==> config.mk <==
export PLATFORM = asap7
export DESIGN_NAME = mem_port_arbiter_flat
export DESIGN_NICKNAME = d
export VERILOG_FILES = /design/src/rtl/mem_port_arbiter_if.sv /design/src/rtl/mem_port_arbiter.sv /design/src/flat_wrapper.sv
export SDC_FILE = /design/constraint.sdc
export NUM_CORES = 1
export LEC_CHECK = 0
export BUFFER_PORTS_ARGS = -buffer_cell BUFx4_ASAP7_75t_R
export CAP_MARGIN = 25
export CORE_MARGIN = 2.5
export CORE_UTILIZATION = 40
export CORNER = TC
export DETAILED_ROUTE_END_ITERATION = 12
export GPL_TIMING_DRIVEN = 1
export PLACE_DENSITY = 0.7
export SETUP_SLACK_MARGIN = 2.0
export SLEW_MARGIN = 10
export SYNTH_ARGS = -nofsm -noshare
export SYNTH_HDL_FRONTEND = slang
export SYNTH_SLANG_ARGS = --single-unit
export TNS_END_PERCENT = 1
==> constraint.sdc <==
# times in ps, capacitances in fF
create_clock -name CLK -period 370 [get_ports CLK]
set_clock_uncertainty 20 [all_clocks]
set_input_delay 74 -clock CLK [delete_from_list [all_inputs] [get_ports CLK]]
set_output_delay 74 -clock CLK [all_outputs]
set_load 1 [all_outputs]
==> src/rtl/mem_port_arbiter_if.sv <==
// Request/response bus of the two-port memory arbiter: fetch port, data port and shared RAM port.
// The arbiter uses the slave view; the surrounding control unit, datapath and RAM use the master view.
interface mem_port_arbiter_if #(
   parameter int unsigned AW = 8
);
   logic          f_mfa;
   logic [AW-1:0] f_addr;
   logic [31:0]   f_rdata;
   logic          f_mfc;
   logic          f_err;

   logic          d_mfa;
   logic          d_rw;
   logic [1:0]    d_size;
   logic [AW-1:0] d_addr;
   logic [31:0]   d_wdata;
   logic [31:0]   d_rdata;
   logic          d_mfc;
   logic          d_err;

   logic          ram_en;
   logic          ram_rw;
   logic [1:0]    ram_size;
   logic [AW-1:0] ram_addr;
   logic [31:0]   ram_wdata;
   logic [31:0]   ram_rdata;

   modport slave (
      input  f_mfa, f_addr, d_mfa, d_rw, d_size, d_addr, d_wdata, ram_rdata,
      output f_rdata, f_mfc, f_err, d_rdata, d_mfc, d_err,
             ram_en, ram_rw, ram_size, ram_addr, ram_wdata
   );

   modport master (
      output f_mfa, f_addr, d_mfa, d_rw, d_size, d_addr, d_wdata, ram_rdata,
      input  f_rdata, f_mfc, f_err, d_rdata, d_mfc, d_err,
             ram_en, ram_rw, ram_size, ram_addr, ram_wdata
   );
endinterface

==> src/rtl/mem_port_arbiter.sv <==
// Arbitrates fetch and data requesters onto one byte-addressed RAM, holding the RAM port for
// WAIT+1 cycles per access and returning a one-cycle MFC pulse (with error flag) to the winner.
module mem_port_arbiter #(
   parameter int unsigned AW   = 8,
   parameter int unsigned WAIT = 2
) (
   input logic               CLK,
   input logic               Reset,
   mem_port_arbiter_if.slave bus
);
   // REJECT is a one-cycle turnaround so rejected accesses report after the second edge.
   typedef enum logic [1:0] {IDLE, ACCESS, REJECT, DONE} state_t;

   state_t        state_q, state_d;
   logic [3:0]    cnt_q, cnt_d;
   logic          gnt_q, gnt_d;
   logic          last_gnt_q, last_gnt_d;
   logic          err_q, err_d;
   logic          rw_q, rw_d;
   logic [1:0]    size_q, size_d;
   logic [AW-1:0] addr_q, addr_d;
   logic [31:0]   wdata_q, wdata_d;
   logic [31:0]   rdata_q, rdata_d;

   logic          take_f, take_d, bad;
   logic          in_access, in_done;

   always_comb begin
      state_d    = state_q;
      cnt_d      = cnt_q;
      gnt_d      = gnt_q;
      last_gnt_d = last_gnt_q;
      err_d      = err_q;
      rw_d       = rw_q;
      size_d     = size_q;
      addr_d     = addr_q;
      wdata_d    = wdata_q;
      rdata_d    = rdata_q;
      take_f     = 1'b0;
      take_d     = 1'b0;
      bad        = 1'b0;

      unique case (state_q)
         IDLE: begin
            // On a tie the port that did not win last time goes first.
            take_d = bus.d_mfa & (~bus.f_mfa | ~last_gnt_q);
            take_f = bus.f_mfa & ~take_d;
            if (take_d) begin
               rw_d    = bus.d_rw;
               size_d  = bus.d_size;
               addr_d  = bus.d_addr;
               wdata_d = bus.d_wdata;
               bad     = (bus.d_size == 2'b11) ||
                         (bus.d_size == 2'b01 && bus.d_addr[0]) ||
                         (bus.d_size == 2'b10 && bus.d_addr[1:0] != 2'b00);
            end else if (take_f) begin
               rw_d    = 1'b0;
               size_d  = 2'b10;
               addr_d  = bus.f_addr;
               wdata_d = '0;
               bad     = (bus.f_addr[1:0] != 2'b00);
            end
            if (take_f || take_d) begin
               gnt_d      = take_d;
               last_gnt_d = take_d;
               err_d      = bad;
               rdata_d    = '0;
               cnt_d      = 4'(WAIT);
               state_d    = bad ? REJECT : ACCESS;
            end
         end
         ACCESS: begin
            if (cnt_q != 4'd0) begin
               cnt_d = cnt_q - 4'd1;
            end else begin
               state_d = DONE;
               if (!rw_q) begin
                  unique case (size_q)
                     2'b00:   rdata_d = {24'b0, bus.ram_rdata[7:0]};
                     2'b01:   rdata_d = {16'b0, bus.ram_rdata[15:0]};
                     default: rdata_d = bus.ram_rdata;
                  endcase
               end
            end
         end
         REJECT:  state_d = DONE;
         DONE:    state_d = IDLE;
         default: state_d = IDLE;
      endcase
   end

   always_ff @(posedge CLK) begin
      if (!Reset) begin
         state_q    <= IDLE;
         cnt_q      <= '0;
         gnt_q      <= 1'b0;
         last_gnt_q <= 1'b0;
         err_q      <= 1'b0;
         rw_q       <= 1'b0;
         size_q     <= '0;
         addr_q     <= '0;
         wdata_q    <= '0;
         rdata_q    <= '0;
      end else begin
         state_q    <= state_d;
         cnt_q      <= cnt_d;
         gnt_q      <= gnt_d;
         last_gnt_q <= last_gnt_d;
         err_q      <= err_d;
         rw_q       <= rw_d;
         size_q     <= size_d;
         addr_q     <= addr_d;
         wdata_q    <= wdata_d;
         rdata_q    <= rdata_d;
      end
   end

   // Outputs decode only from flops, so nothing combinational reaches them from the inputs.
   assign in_access = (state_q == ACCESS);
   assign in_done   = (state_q == DONE);

   assign bus.ram_en    = in_access;
   assign bus.ram_rw    = in_access & rw_q;
   assign bus.ram_size  = in_access ? size_q : '0;
   assign bus.ram_addr  = in_access ? addr_q : '0;
   assign bus.ram_wdata = (in_access & rw_q) ? wdata_q : '0;

   assign bus.f_mfc   = in_done & ~gnt_q;
   assign bus.f_err   = in_done & ~gnt_q & err_q;
   assign bus.f_rdata = (in_done & ~gnt_q) ? rdata_q : '0;

   assign bus.d_mfc   = in_done & gnt_q;
   assign bus.d_err   = in_done & gnt_q & err_q;
   assign bus.d_rdata = (in_done & gnt_q) ? rdata_q : '0;
endmodule
==> src/flat_wrapper.sv <==
// flat-port wrapper written by rule: the top's interface ports become plain ports
module mem_port_arbiter_flat 
#(
   parameter int unsigned AW   = 8,
   parameter int unsigned WAIT = 2
)
  (CLK, Reset, bus_f_mfa, bus_f_addr, bus_d_mfa, bus_d_rw, bus_d_size, bus_d_addr, bus_d_wdata, bus_ram_rdata, bus_f_rdata, bus_f_mfc, bus_f_err, bus_d_rdata, bus_d_mfc, bus_d_err, bus_ram_en, bus_ram_rw, bus_ram_size, bus_ram_addr, bus_ram_wdata);
  mem_port_arbiter_if #(.AW(AW)) bus_i ();
  input logic CLK;
  input logic Reset;
  input wire logic [$bits(bus_i.f_mfa)-1:0] bus_f_mfa;
  input wire logic [$bits(bus_i.f_addr)-1:0] bus_f_addr;
  input wire logic [$bits(bus_i.d_mfa)-1:0] bus_d_mfa;
  input wire logic [$bits(bus_i.d_rw)-1:0] bus_d_rw;
  input wire logic [$bits(bus_i.d_size)-1:0] bus_d_size;
  input wire logic [$bits(bus_i.d_addr)-1:0] bus_d_addr;
  input wire logic [$bits(bus_i.d_wdata)-1:0] bus_d_wdata;
  input wire logic [$bits(bus_i.ram_rdata)-1:0] bus_ram_rdata;
  output wire logic [$bits(bus_i.f_rdata)-1:0] bus_f_rdata;
  output wire logic [$bits(bus_i.f_mfc)-1:0] bus_f_mfc;
  output wire logic [$bits(bus_i.f_err)-1:0] bus_f_err;
  output wire logic [$bits(bus_i.d_rdata)-1:0] bus_d_rdata;
  output wire logic [$bits(bus_i.d_mfc)-1:0] bus_d_mfc;
  output wire logic [$bits(bus_i.d_err)-1:0] bus_d_err;
  output wire logic [$bits(bus_i.ram_en)-1:0] bus_ram_en;
  output wire logic [$bits(bus_i.ram_rw)-1:0] bus_ram_rw;
  output wire logic [$bits(bus_i.ram_size)-1:0] bus_ram_size;
  output wire logic [$bits(bus_i.ram_addr)-1:0] bus_ram_addr;
  output wire logic [$bits(bus_i.ram_wdata)-1:0] bus_ram_wdata;
  assign bus_i.f_mfa = bus_f_mfa;
  assign bus_i.f_addr = bus_f_addr;
  assign bus_i.d_mfa = bus_d_mfa;
  assign bus_i.d_rw = bus_d_rw;
  assign bus_i.d_size = bus_d_size;
  assign bus_i.d_addr = bus_d_addr;
  assign bus_i.d_wdata = bus_d_wdata;
  assign bus_i.ram_rdata = bus_ram_rdata;
  assign bus_f_rdata = bus_i.f_rdata;
  assign bus_f_mfc = bus_i.f_mfc;
  assign bus_f_err = bus_i.f_err;
  assign bus_d_rdata = bus_i.d_rdata;
  assign bus_d_mfc = bus_i.d_mfc;
  assign bus_d_err = bus_i.d_err;
  assign bus_ram_en = bus_i.ram_en;
  assign bus_ram_rw = bus_i.ram_rw;
  assign bus_ram_size = bus_i.ram_size;
  assign bus_ram_addr = bus_i.ram_addr;
  assign bus_ram_wdata = bus_i.ram_wdata;
  mem_port_arbiter #(.AW(AW), .WAIT(WAIT)) u_core (.CLK(CLK), .Reset(Reset), .bus(bus_i));
endmodule
==> metrics.csv, run 1 <==
metric,value,unit
dpl ws,47.4,ps
finished layout cell area,90.3,um^2
pwr dens,8120,mW/mm^2
drt first-iter violations,126,
row count,46,
Final Wtd Congestion,0.541,
DRT Pass-1 Iters,4,
layout cell share with drive strength beyond 1,0.487,
Yosys reg bits,83,
Diodes inserted,0,
Tmin final,376,ps
worst-margin pin slew,139,ps
fin util,0.570,
Core Box Area,158,um^2
"Distinct cells, synth",24,
final setup TNS,-165,ps
max-cap viol count,0,
crit path from,u_core.state_q[0]$_SDFFE_PN0P_,
Reg2Reg Setup Slack,62,ps
Post-Syn Instances,532,
CP endpoint kind,output port,
Power Total,0.733,mW
sequential power share,0.431,
Worst-path clk slew,25,ps
Initial Util,0.415,
crit-path cells,OR2x2 -> OR2x2 -> BUFx12f -> NOR2x1 -> BUFx4,
Post-Place Cell Area,86.0,um^2
total CTS buffers,9,
vias in the first global route,5120,
Root Buffer,BUFx4,
Antenna Nets Post-Route,0,
post-synthesis sequential area ratio,0.369,
pins over their slew limit,0,
Final Hold Viols,0,
r2r endpoint,u_core.rdata_q[31]$_SDFFE_PN0P_,
status,finished with violations,
GR Overflow Total,0,
switching share of power,0.285,
all-layer global routing usage,0.0714,
internal power,0.525,mW
DRT Wirelength,1.97,mm
Hold Crit Class,input port to flop,
R2R Path Start,u_core.state_q[1]$_SDFFE_PN0P_,
failing checks,setup timing,
Vias/cell,6.70,
worst hold path cell count,2,
Layout area overhead,37.6,%
deepest level of the CTS H-tree,3,
cell count of the worst reg-to-reg path,7,
IO buf count,198,
"Clk Latency, worst-skew pair",64,ps
CP endpoint,bus_f_rdata[19],
CP Launch Type,flop,
Die Y,17.8,um
mapped cell area,65.6,um^2
Crit Path Category,flop to output port,
Logic pwr share,0.256,
nets@finish,800,
Post-Layout Cell Count,810,
syn_nets,619,
CTS Sinks,83,
largest net degree at the start of global routing,62,
fin crit share,1.02,
total net switching power,0.209,mW
Critical Path Fanout Max,34,
syn avg cell area,0.123,um^2
width of the die,17.8,um
Critical Path AT,282,ps
DRC violations left,0,
synth warn,1,
Via Count,5424,
critical path's slowest cell,DFFHQNx2,
Leak,95.0,nW
clock network power share,0.313,
first-pass GRT wire length,2.89,mm
TritonCTS clock tree,done,
most frequent CP cell,OR2x2,
required time of the critical path,276,ps
worst ir drop on vdd,2.91,mV
Die ar.,317,um^2
RSZ-0062 raised after global routing,yes,
Hold Worst Slack,28.6,ps
CTS Buffer Depth,2,
Max Fclk,2660,MHz
mean routed wirelength per cell,2.43,um
setup violators final,56,
worst relative slew slack,0.565,
hpwl dp,1.52,mm
Inst Count DP,787,
num ports,199,
Worst path max stage delay,76,ps
final setup margin,-6.23,ps
registers in the layout (all words and copies together), names as in the netlist:
register,cells
u_core.wdata_q,32
u_core.cnt_q,4
u_core.rw_q,1
u_core.gnt_q,1
u_core.state_q,2
u_core.addr_q,8
u_core.size_q,2
u_core.err_q,1
u_core.rdata_q,32
Yosys cell counts:
library cell | number | area (um^2)
AOI22x1 | 1 | 0.146
AND2x2 | 35 | 3.06
AO32x1 | 1 | 0.117
OR2x2 | 6 | 0.525
BUFx3 | 13 | 1.14
BUFx4f | 1 | 0.117
OA21x2 | 37 | 3.78
AO21x1 | 11 | 0.962
OR3x1 | 5 | 0.437
AND2x4 | 1 | 0.146
AO22x1 | 34 | 4.46
BUFx2 | 34 | 2.48
DFFHQNx1 | 83 | 24.2
AOI21x1 | 33 | 3.85
OA211x2 | 23 | 2.68
AND4x1 | 26 | 2.65
AND3x1 | 4 | 0.350
NOR2x1 | 107 | 9.36
INVx2 | 2 | 0.117
BUFx6f | 4 | 0.583
INVx1 | 47 | 2.06
AND5x1 | 9 | 1.05
NAND2x1 | 14 | 1.22
OAI21x1 | 1 | 0.117
routing by layer:
layer | GRT usage | up-vias | part of all wire | routed length (um)
M7 | 0 | - | 0 | 0
M4 | 0.0568 | 110 | 0.16 | 305
M6 | 0 | 0 | 0 | 0
M1 | - | 2149 | - | -
M5 | 0.0364 | 2 | 0.069 | 135
M2 | 0.146 | 2818 | 0.38 | 745
M3 | 0.116 | 345 | 0.40 | 781
worst min-delay path by stage:
stage                                       from                             to  slack (ps)
global route                       bus_d_size[1]  u_core.size_q[1]$_SDFFE_PN0P_          24
floorplan           u_core.cnt_q[3]$_SDFFE_PN0P_   u_core.cnt_q[3]$_SDFFE_PN0P_          41
finish                             bus_d_size[1]  u_core.size_q[1]$_SDFFE_PN0P_          29
global placement    u_core.cnt_q[3]$_SDFFE_PN0P_   u_core.cnt_q[3]$_SDFFE_PN0P_          44
detailed placement  u_core.cnt_q[3]$_SDFFE_PN0P_   u_core.cnt_q[3]$_SDFFE_PN0P_          46
CTS                                bus_d_size[1]  u_core.size_q[1]$_SDFFE_PN0P_          26
power groups by stage:
stage	Sequential, mW	Combinational (mW)	Clock (mW)
after detailed placement	0.327	0.180	0
after floorplan	0.324	0.146	0
after global routing	0.317	0.197	0.241
after global placement	0.327	0.178	0
final	0.316	0.188	0.230
after CTS	0.316	0.182	0.232
cell usage in the layout (no fill, tap or decap), drive strengths merged:
cell / count
INV: 49
AND2: 36
OR3: 5
OR2: 6
BUF: 238
AND4: 26
NAND2: 14
AND3: 4
AO22: 34
DFFHQN: 83
OA211: 23
OA21: 37
AOI22: 1
NOR2: 107
AOI21: 33
AO21: 11
AO32: 1
AND5: 9
OAI21: 1
worst max-delay path, delay by kind of cell (launching register included):
family	cells	cell delay, ps
buffers and inverters	2	53
DFF	1	76
and+or+nand+nor	3	76
what timing repair did:
action,in CTS,in global routing
hold buffers,0,0
setup buffers,0,4
gates resized for setup,9,33
cloned,0,3
pin swaps,0,2
setup endpoints to repair,108,99
area by class of cell:
type	count	area [um^2]
fill	863	68.0
tap	92	2.68
inverter	49	2.20
multi-input combinational	348	35.2
clock buffer	16	2.55
sequential	83	24.2
timing repair buffer	222	23.5
logic make-up after synthesis:
group | after synthesis | synth area share
simple gates | 207 | 0.287
flops | 83 | 0.369
compound gates | 141 | 0.246
buf+inv | 101 | 0.0989
Power figures use the tool's default switching activity.
==> inputs of run 2 (changes only) <==
--- a/config.mk
+++ b/config.mk
@@ -5,14 +5,14 @@
 export SDC_FILE = /design/constraint.sdc
 export NUM_CORES = 1
 export LEC_CHECK = 0
-export BUFFER_PORTS_ARGS = -buffer_cell BUFx4_ASAP7_75t_R
 export CAP_MARGIN = 25
 export CORE_MARGIN = 2.5
 export CORE_UTILIZATION = 40
 export CORNER = TC
 export DETAILED_ROUTE_END_ITERATION = 12
+export DONT_BUFFER_PORTS = 1
 export GPL_TIMING_DRIVEN = 1
-export PLACE_DENSITY = 0.7
+export PLACE_DENSITY = 0.59
 export SETUP_SLACK_MARGIN = 2.0
 export SLEW_MARGIN = 10
 export SYNTH_ARGS = -nofsm -noshare
==> run 2 against run 1 <==
Net effect: the flow still finishes with violations (setup timing); die area unchanged; clock power increased by 4%; clock-buffer cell count is 3 lower; sequential cell count unchanged; sequential power hardly changed; first-iteration DRC count shrank 4.0%; critical path depth down 1; largest cell class unchanged; via count is 12% lower; utilization fell by 11 points; worst hold slack got worse by 24 ps; setup slack better by 4.1 ps.
==> metrics.csv, run 2 (synthesized netlist as in run 1, its figures left out) <==
metric,value,unit
status,finished with violations,
failing checks,setup timing,
Power Total,0.711,mW
worst relative slew slack,0.549,
Post-Layout Cell Count,655,
required time of the critical path,276,ps
Via Count,4768,
Diodes inserted,0,
critical path's slowest cell,DFFHQNx2,
fin crit share,1.01,
fin util,0.456,
mean routed wirelength per cell,2.76,um
Core Box Area,158,um^2
fillers,790,
Root Buffer,BUFx4,
total CTS buffers,9,
deepest level of the CTS H-tree,3,
Antenna Nets Post-Route,0,
final setup margin,-2.16,ps
family with the most delay on the worst path,buffers and inverters,
M2 usage,0.125,
"commonest non-fill, non-tap cell in the layout",NOR2x1,
Final Wtd Congestion,0.539,
Leak,58.7,nW
CP endpoint kind,output port,
Crit Path Category,flop to output port,
most frequent CP cell,BUFx6f,
Worst path max stage delay,70,ps
most frequent cells in the layout,"NOR2x1, DFFHQNx1, BUFx2, INVx1, OA21x2",
Critical Path AT,278,ps
CTS Sinks,83,
RSZ-0062 raised after global routing,yes,
vias in the first global route,4348,
largest net degree at the start of global routing,65,
Inst Count DP,581,
Tmin final,372,ps
Max Fclk,2690,MHz
GR Overflow Total,0,
Die ar.,317,um^2
pins over their slew limit,0,
pwr dens,9850,mW/mm^2
dpl ws,64.5,ps
GR Util M4,0.0515,
Hold Crit Class,input port to flop,
crit-path cells,BUFx6f -> OR3x1 -> BUFx6f -> INVx1,
Critical Path Fanout Max,34,
Worst-path clk slew,28,ps
worst ir drop on vdd,2.53,mV
Die Y,17.8,um
all-layer global routing usage,0.0658,
global route hottest layer,M2,
row count,46,
DRT Wirelength,1.81,mm
worst-margin pin slew,144,ps
DRC violations left,0,
width of the die,17.8,um
WP buf/inv,3,
layout cell share with drive strength beyond 1,0.337,
Layout area overhead,9.96,%
num ports,199,
first-pass GRT wire length,2.60,mm
drt first-iter violations,121,
DRT Pass-1 Iters,3,
hpwl dp,1.31,mm
Final Hold Viols,0,
setup violators final,14,
IO buf count,0,
nets@finish,645,
Initial Util,0.415,
M3 GRT Util,0.102,
Largest regs,"u_core.rdata_q (32), u_core.wdata_q (32), u_core.addr_q (8)",
CP Launch Type,flop,
CTS Buffer Depth,2,
"Clk Latency, worst-skew pair",66,ps
max-cap viol count,0,
TritonCTS clock tree,done,
Vias/cell,7.28,
[run 2: timing repair]
item                                    CTS  global route
hold buffers                              4            49
setup buffers                             5             0
endpoints found under the hold margin    39            54
resized for setup                         3             0
endpoints found under the setup margin   88            70
[run 2: final timing paths]
check | slack (ps) | cells after the start | start | endpoint
hold reg to reg | 45 | 2 | u_core.cnt_q[3]$_SDFFE_PN0P_ | u_core.cnt_q[3]$_SDFFE_PN0P_
setup reg to reg | 55 | 6 | u_core.state_q[1]$_SDFFE_PN0P_ | u_core.rdata_q[9]$_SDFFE_PN0P_
setup / recovery | -2 | 4 | u_core.state_q[0]$_SDFFE_PN0P_ | bus_d_mfc
hold / removal | 5 | 2 | bus_d_size[0] | u_core.size_q[0]$_SDFFE_PN0P_
[run 2: per-layer routing]
metal / share of wire / wire length, um / up-vias
M2: 0.35 / 626 / 2469
M1: - / - / 1839
M3: 0.41 / 737 / 336
M6: 0 / 0 / 0
M4: 0.14 / 261 / 122
M5: 0.10 / 181 / 2
M7: 0 / 0 / -
[run 2: stage by stage]
stage	area, um^2	setup TNS, ps	hold slack (ps)
CTS	68.6	0	0.461
floorplan	65.6	0	40.8
detailed placement	65.1	0	43.8
global placement	65.1	0	43.0
global route	72.1	-348	0.0721
finish	72.1	-14.3	5.12
[run 2: final cells by class]
cell class	count	area, um^2	share of cell area
inverters	49	2.17	0.0301
multi-input cells	348	34.9	0.484
clock buffers	13	2.35	0.0325
repair buffers	67	5.44	0.0754
flip-flops and latches	83	24.2	0.336
clock inverters	3	0.335	0.00465
well taps	92	2.68	0.0372
[run 2: where the power goes]
part / internal, mW / total (mW) / switching [mW]
Clock: 0.135 / 0.239 / 0.104
Sequential: 0.297 / 0.316 / 0.0185
Combinational: 0.0652 / 0.156 / 0.0910
Total: 0.497 / 0.711 / 0.214
==> inputs of run 3 (changes only) <==
--- a/config.mk
+++ b/config.mk
@@ -6,13 +6,15 @@
 export NUM_CORES = 1
 export LEC_CHECK = 0
 export CAP_MARGIN = 25
+export CORE_ASPECT_RATIO = 0.5
 export CORE_MARGIN = 2.5
-export CORE_UTILIZATION = 40
+export CORE_UTILIZATION = 56
 export CORNER = TC
 export DETAILED_ROUTE_END_ITERATION = 12
 export DONT_BUFFER_PORTS = 1
 export GPL_TIMING_DRIVEN = 1
-export PLACE_DENSITY = 0.59
+export PLACE_DENSITY = 0.76
+export RECOVER_POWER = 50
 export SETUP_SLACK_MARGIN = 2.0
 export SLEW_MARGIN = 10
 export SYNTH_ARGS = -nofsm -noshare
==> run 3 against run 2 <==
Net effect: the flow now finishes without violations; sequential power hardly changed; largest power group unchanged; clock power is 38% lower; worst hold slack worse by 0.78 ps; via count is 5.2% lower; clock-buffer cell count is 1 lower; non-clock buffer count is 42 lower; combinational power hardly changed; setup slack better by 4.3 ps; sequential share of layout area is 1.8 points higher; first-iteration DRC count is 71% higher; power is 13% lower.
==> metrics.csv, run 3 (synthesized netlist as in run 1, its figures left out) <==
metric,value,unit
fin crit share,0.994,
Initial Util,0.591,
setup violators final,0,
nets@finish,603,
Inst Count DP,547,
all-layer global routing usage,0.0742,
Post-Layout Cell Count,575,
Critical Path Fanout Max,34,
Root Buffer,BUFx4,
CP Launch Type,flop,
Final Hold Viols,0,
pwr dens,9060,mW/mm^2
Tmin final,368,ps
required time of the critical path,276,ps
pins over their slew limit,0,
Diodes inserted,0,
most frequent CP cell,OR2x2,
dpl ws,62.2,ps
Max Fclk,2720,MHz
layout cell share with drive strength beyond 1,0.322,
TritonCTS clock tree,done,
Die ar.,257,um^2
worst ir drop on vdd,2.88,mV
DRT Pass-1 Iters,4,
final setup TNS,0,ps
Layout area overhead,4.22,%
FF+latch area,24.2,um^2
Antenna Nets Post-Route,0,
hpwl dp,1.22,mm
Leak,56.0,nW
DRT Wirelength,1.65,mm
cell count of the worst reg-to-reg path,6,
deepest level of the CTS H-tree,3,
first-pass GRT wire length,2.42,mm
crit-path cells,OR2x2 -> OR2x2 -> BUFx16f -> NOR2x2,
worst-margin pin slew,216,ps
"commonest non-fill, non-tap cell in the layout",NOR2x1,
status,"finished, final reports clean",
Hold Crit Class,input port to flop,
"Clk Latency, worst-skew pair",63,ps
hold path start,bus_d_wdata[23],
most frequent cells in the layout,"NOR2x1, DFFHQNx1, INVx1, OA21x2, AND2x2",
largest net degree at the start of global routing,63,
vias in the first global route,4145,
area of the multi-input gates,36.1,um^2
Crit Path Category,flop to output port,
Die Y,12.7,um
DRC violations left,0,
CTS Sinks,83,
mean routed wirelength per cell,2.86,um
Final Wtd Congestion,0.552,
final setup margin,2.16,ps
crit path from,u_core.state_q[1]$_SDFFE_PN0P_,
row count,27,
Worst path max stage delay,74,ps
IO buf count,0,
drt first-iter violations,207,
CP endpoint,bus_f_rdata[6],
Worst-path clk slew,29,ps
Via Count,4520,
num ports,199,
width of the die,20.3,um
worst relative slew slack,0.325,
Core Box Area,111,um^2
total CTS buffers,9,
CTS Buffer Depth,2,
Largest regs,"u_core.rdata_q (32), u_core.wdata_q (32), u_core.addr_q (8)",
r2r endpoint,u_core.rdata_q[27]$_SDFFE_PN0P_,
Critical Path AT,274,ps
R2R Path Start,u_core.state_q[1]$_SDFFE_PN0P_,
RSZ-0062 raised after global routing,yes,
max-cap viol count,0,
Vias/cell,7.86,
CP endpoint kind,output port,
fillers,564,
GR Overflow Total,0,
critical path's slowest cell,DFFHQNx2,
Reg2Reg Setup Slack,54,ps
Hold Worst Slack,4.34,ps
## run 3: cell types whose count changed in the layout (fill, tap and decap cells not counted), moves of 2 or more
cell    change
NOR2x2     +20
BUFx2      -41
INVx6       -2
BUFx24      -3
INVx3       +3
BUFx3       -2
NOR2x1     -20
## run 3: repair_timing
action                                  in CTS  in global routing
pin swaps                                    0                  2
hold buffers                                 2                  6
endpoints found under the setup margin      65                 49
gates resized for setup                      3                 29
setup buffers                                0                  4
hold endpoints to repair                    62                  6
## run 3: critical path: cells and delay by family, from the launching register on
family,cells,cell delay [ps]
buf+inv,1,27
simple gates,3,81
flops,1,74
## run 3: worst min path at each step
stage | endpoint | cells past startpoint
6_report | u_core.wdata_q[23]$_SDFFE_PN0P_ | 2
5_1_grt | u_core.size_q[1]$_SDFFE_PN0P_ | 1
3_5_place_dp | u_core.cnt_q[3]$_SDFFE_PN0P_ | 2
4_1_cts | u_core.size_q[1]$_SDFFE_PN0P_ | 1
2_1_floorplan | u_core.cnt_q[3]$_SDFFE_PN0P_ | 2
3_3_place_gp | u_core.cnt_q[3]$_SDFFE_PN0P_ | 2
## run 3: cell type report
type	count	share of cell area
well taps	54	0.0230
clock inverters	4	0.00469
repair buffers	25	0.0416
clock buffers	12	0.0166
inverters	49	0.0320
multi-input cells	348	0.528
flip-flops and latches	83	0.354
## run 3: stage by stage
step	area, um^2	utilization	total power, mW
floorplan	65.6	-	0.470
global placement	64.4	0.580	0.466
detailed placement	64.4	0.580	0.467
CTS	66.0	0.595	0.611
global route	68.4	0.616	0.640
finish	68.4	0.616	0.620
## run 3: where the power goes
part	internal (mW)	leakage [nW]	switching, mW	total, mW
Combinational	0.0630	35.8	0.0911	0.154
Sequential	0.297	18.5	0.0194	0.317
Clock	0.0568	1.64	0.0921	0.149
## run 3: routing by layer
layer	routed length, um	track usage	up-vias
M1	-	-	1755
M2	558	0.138	2308
M3	589	0.111	318
M4	294	0.0729	137
M5	202	0.0521	2
M6	0	0	0
M7	0	0	-
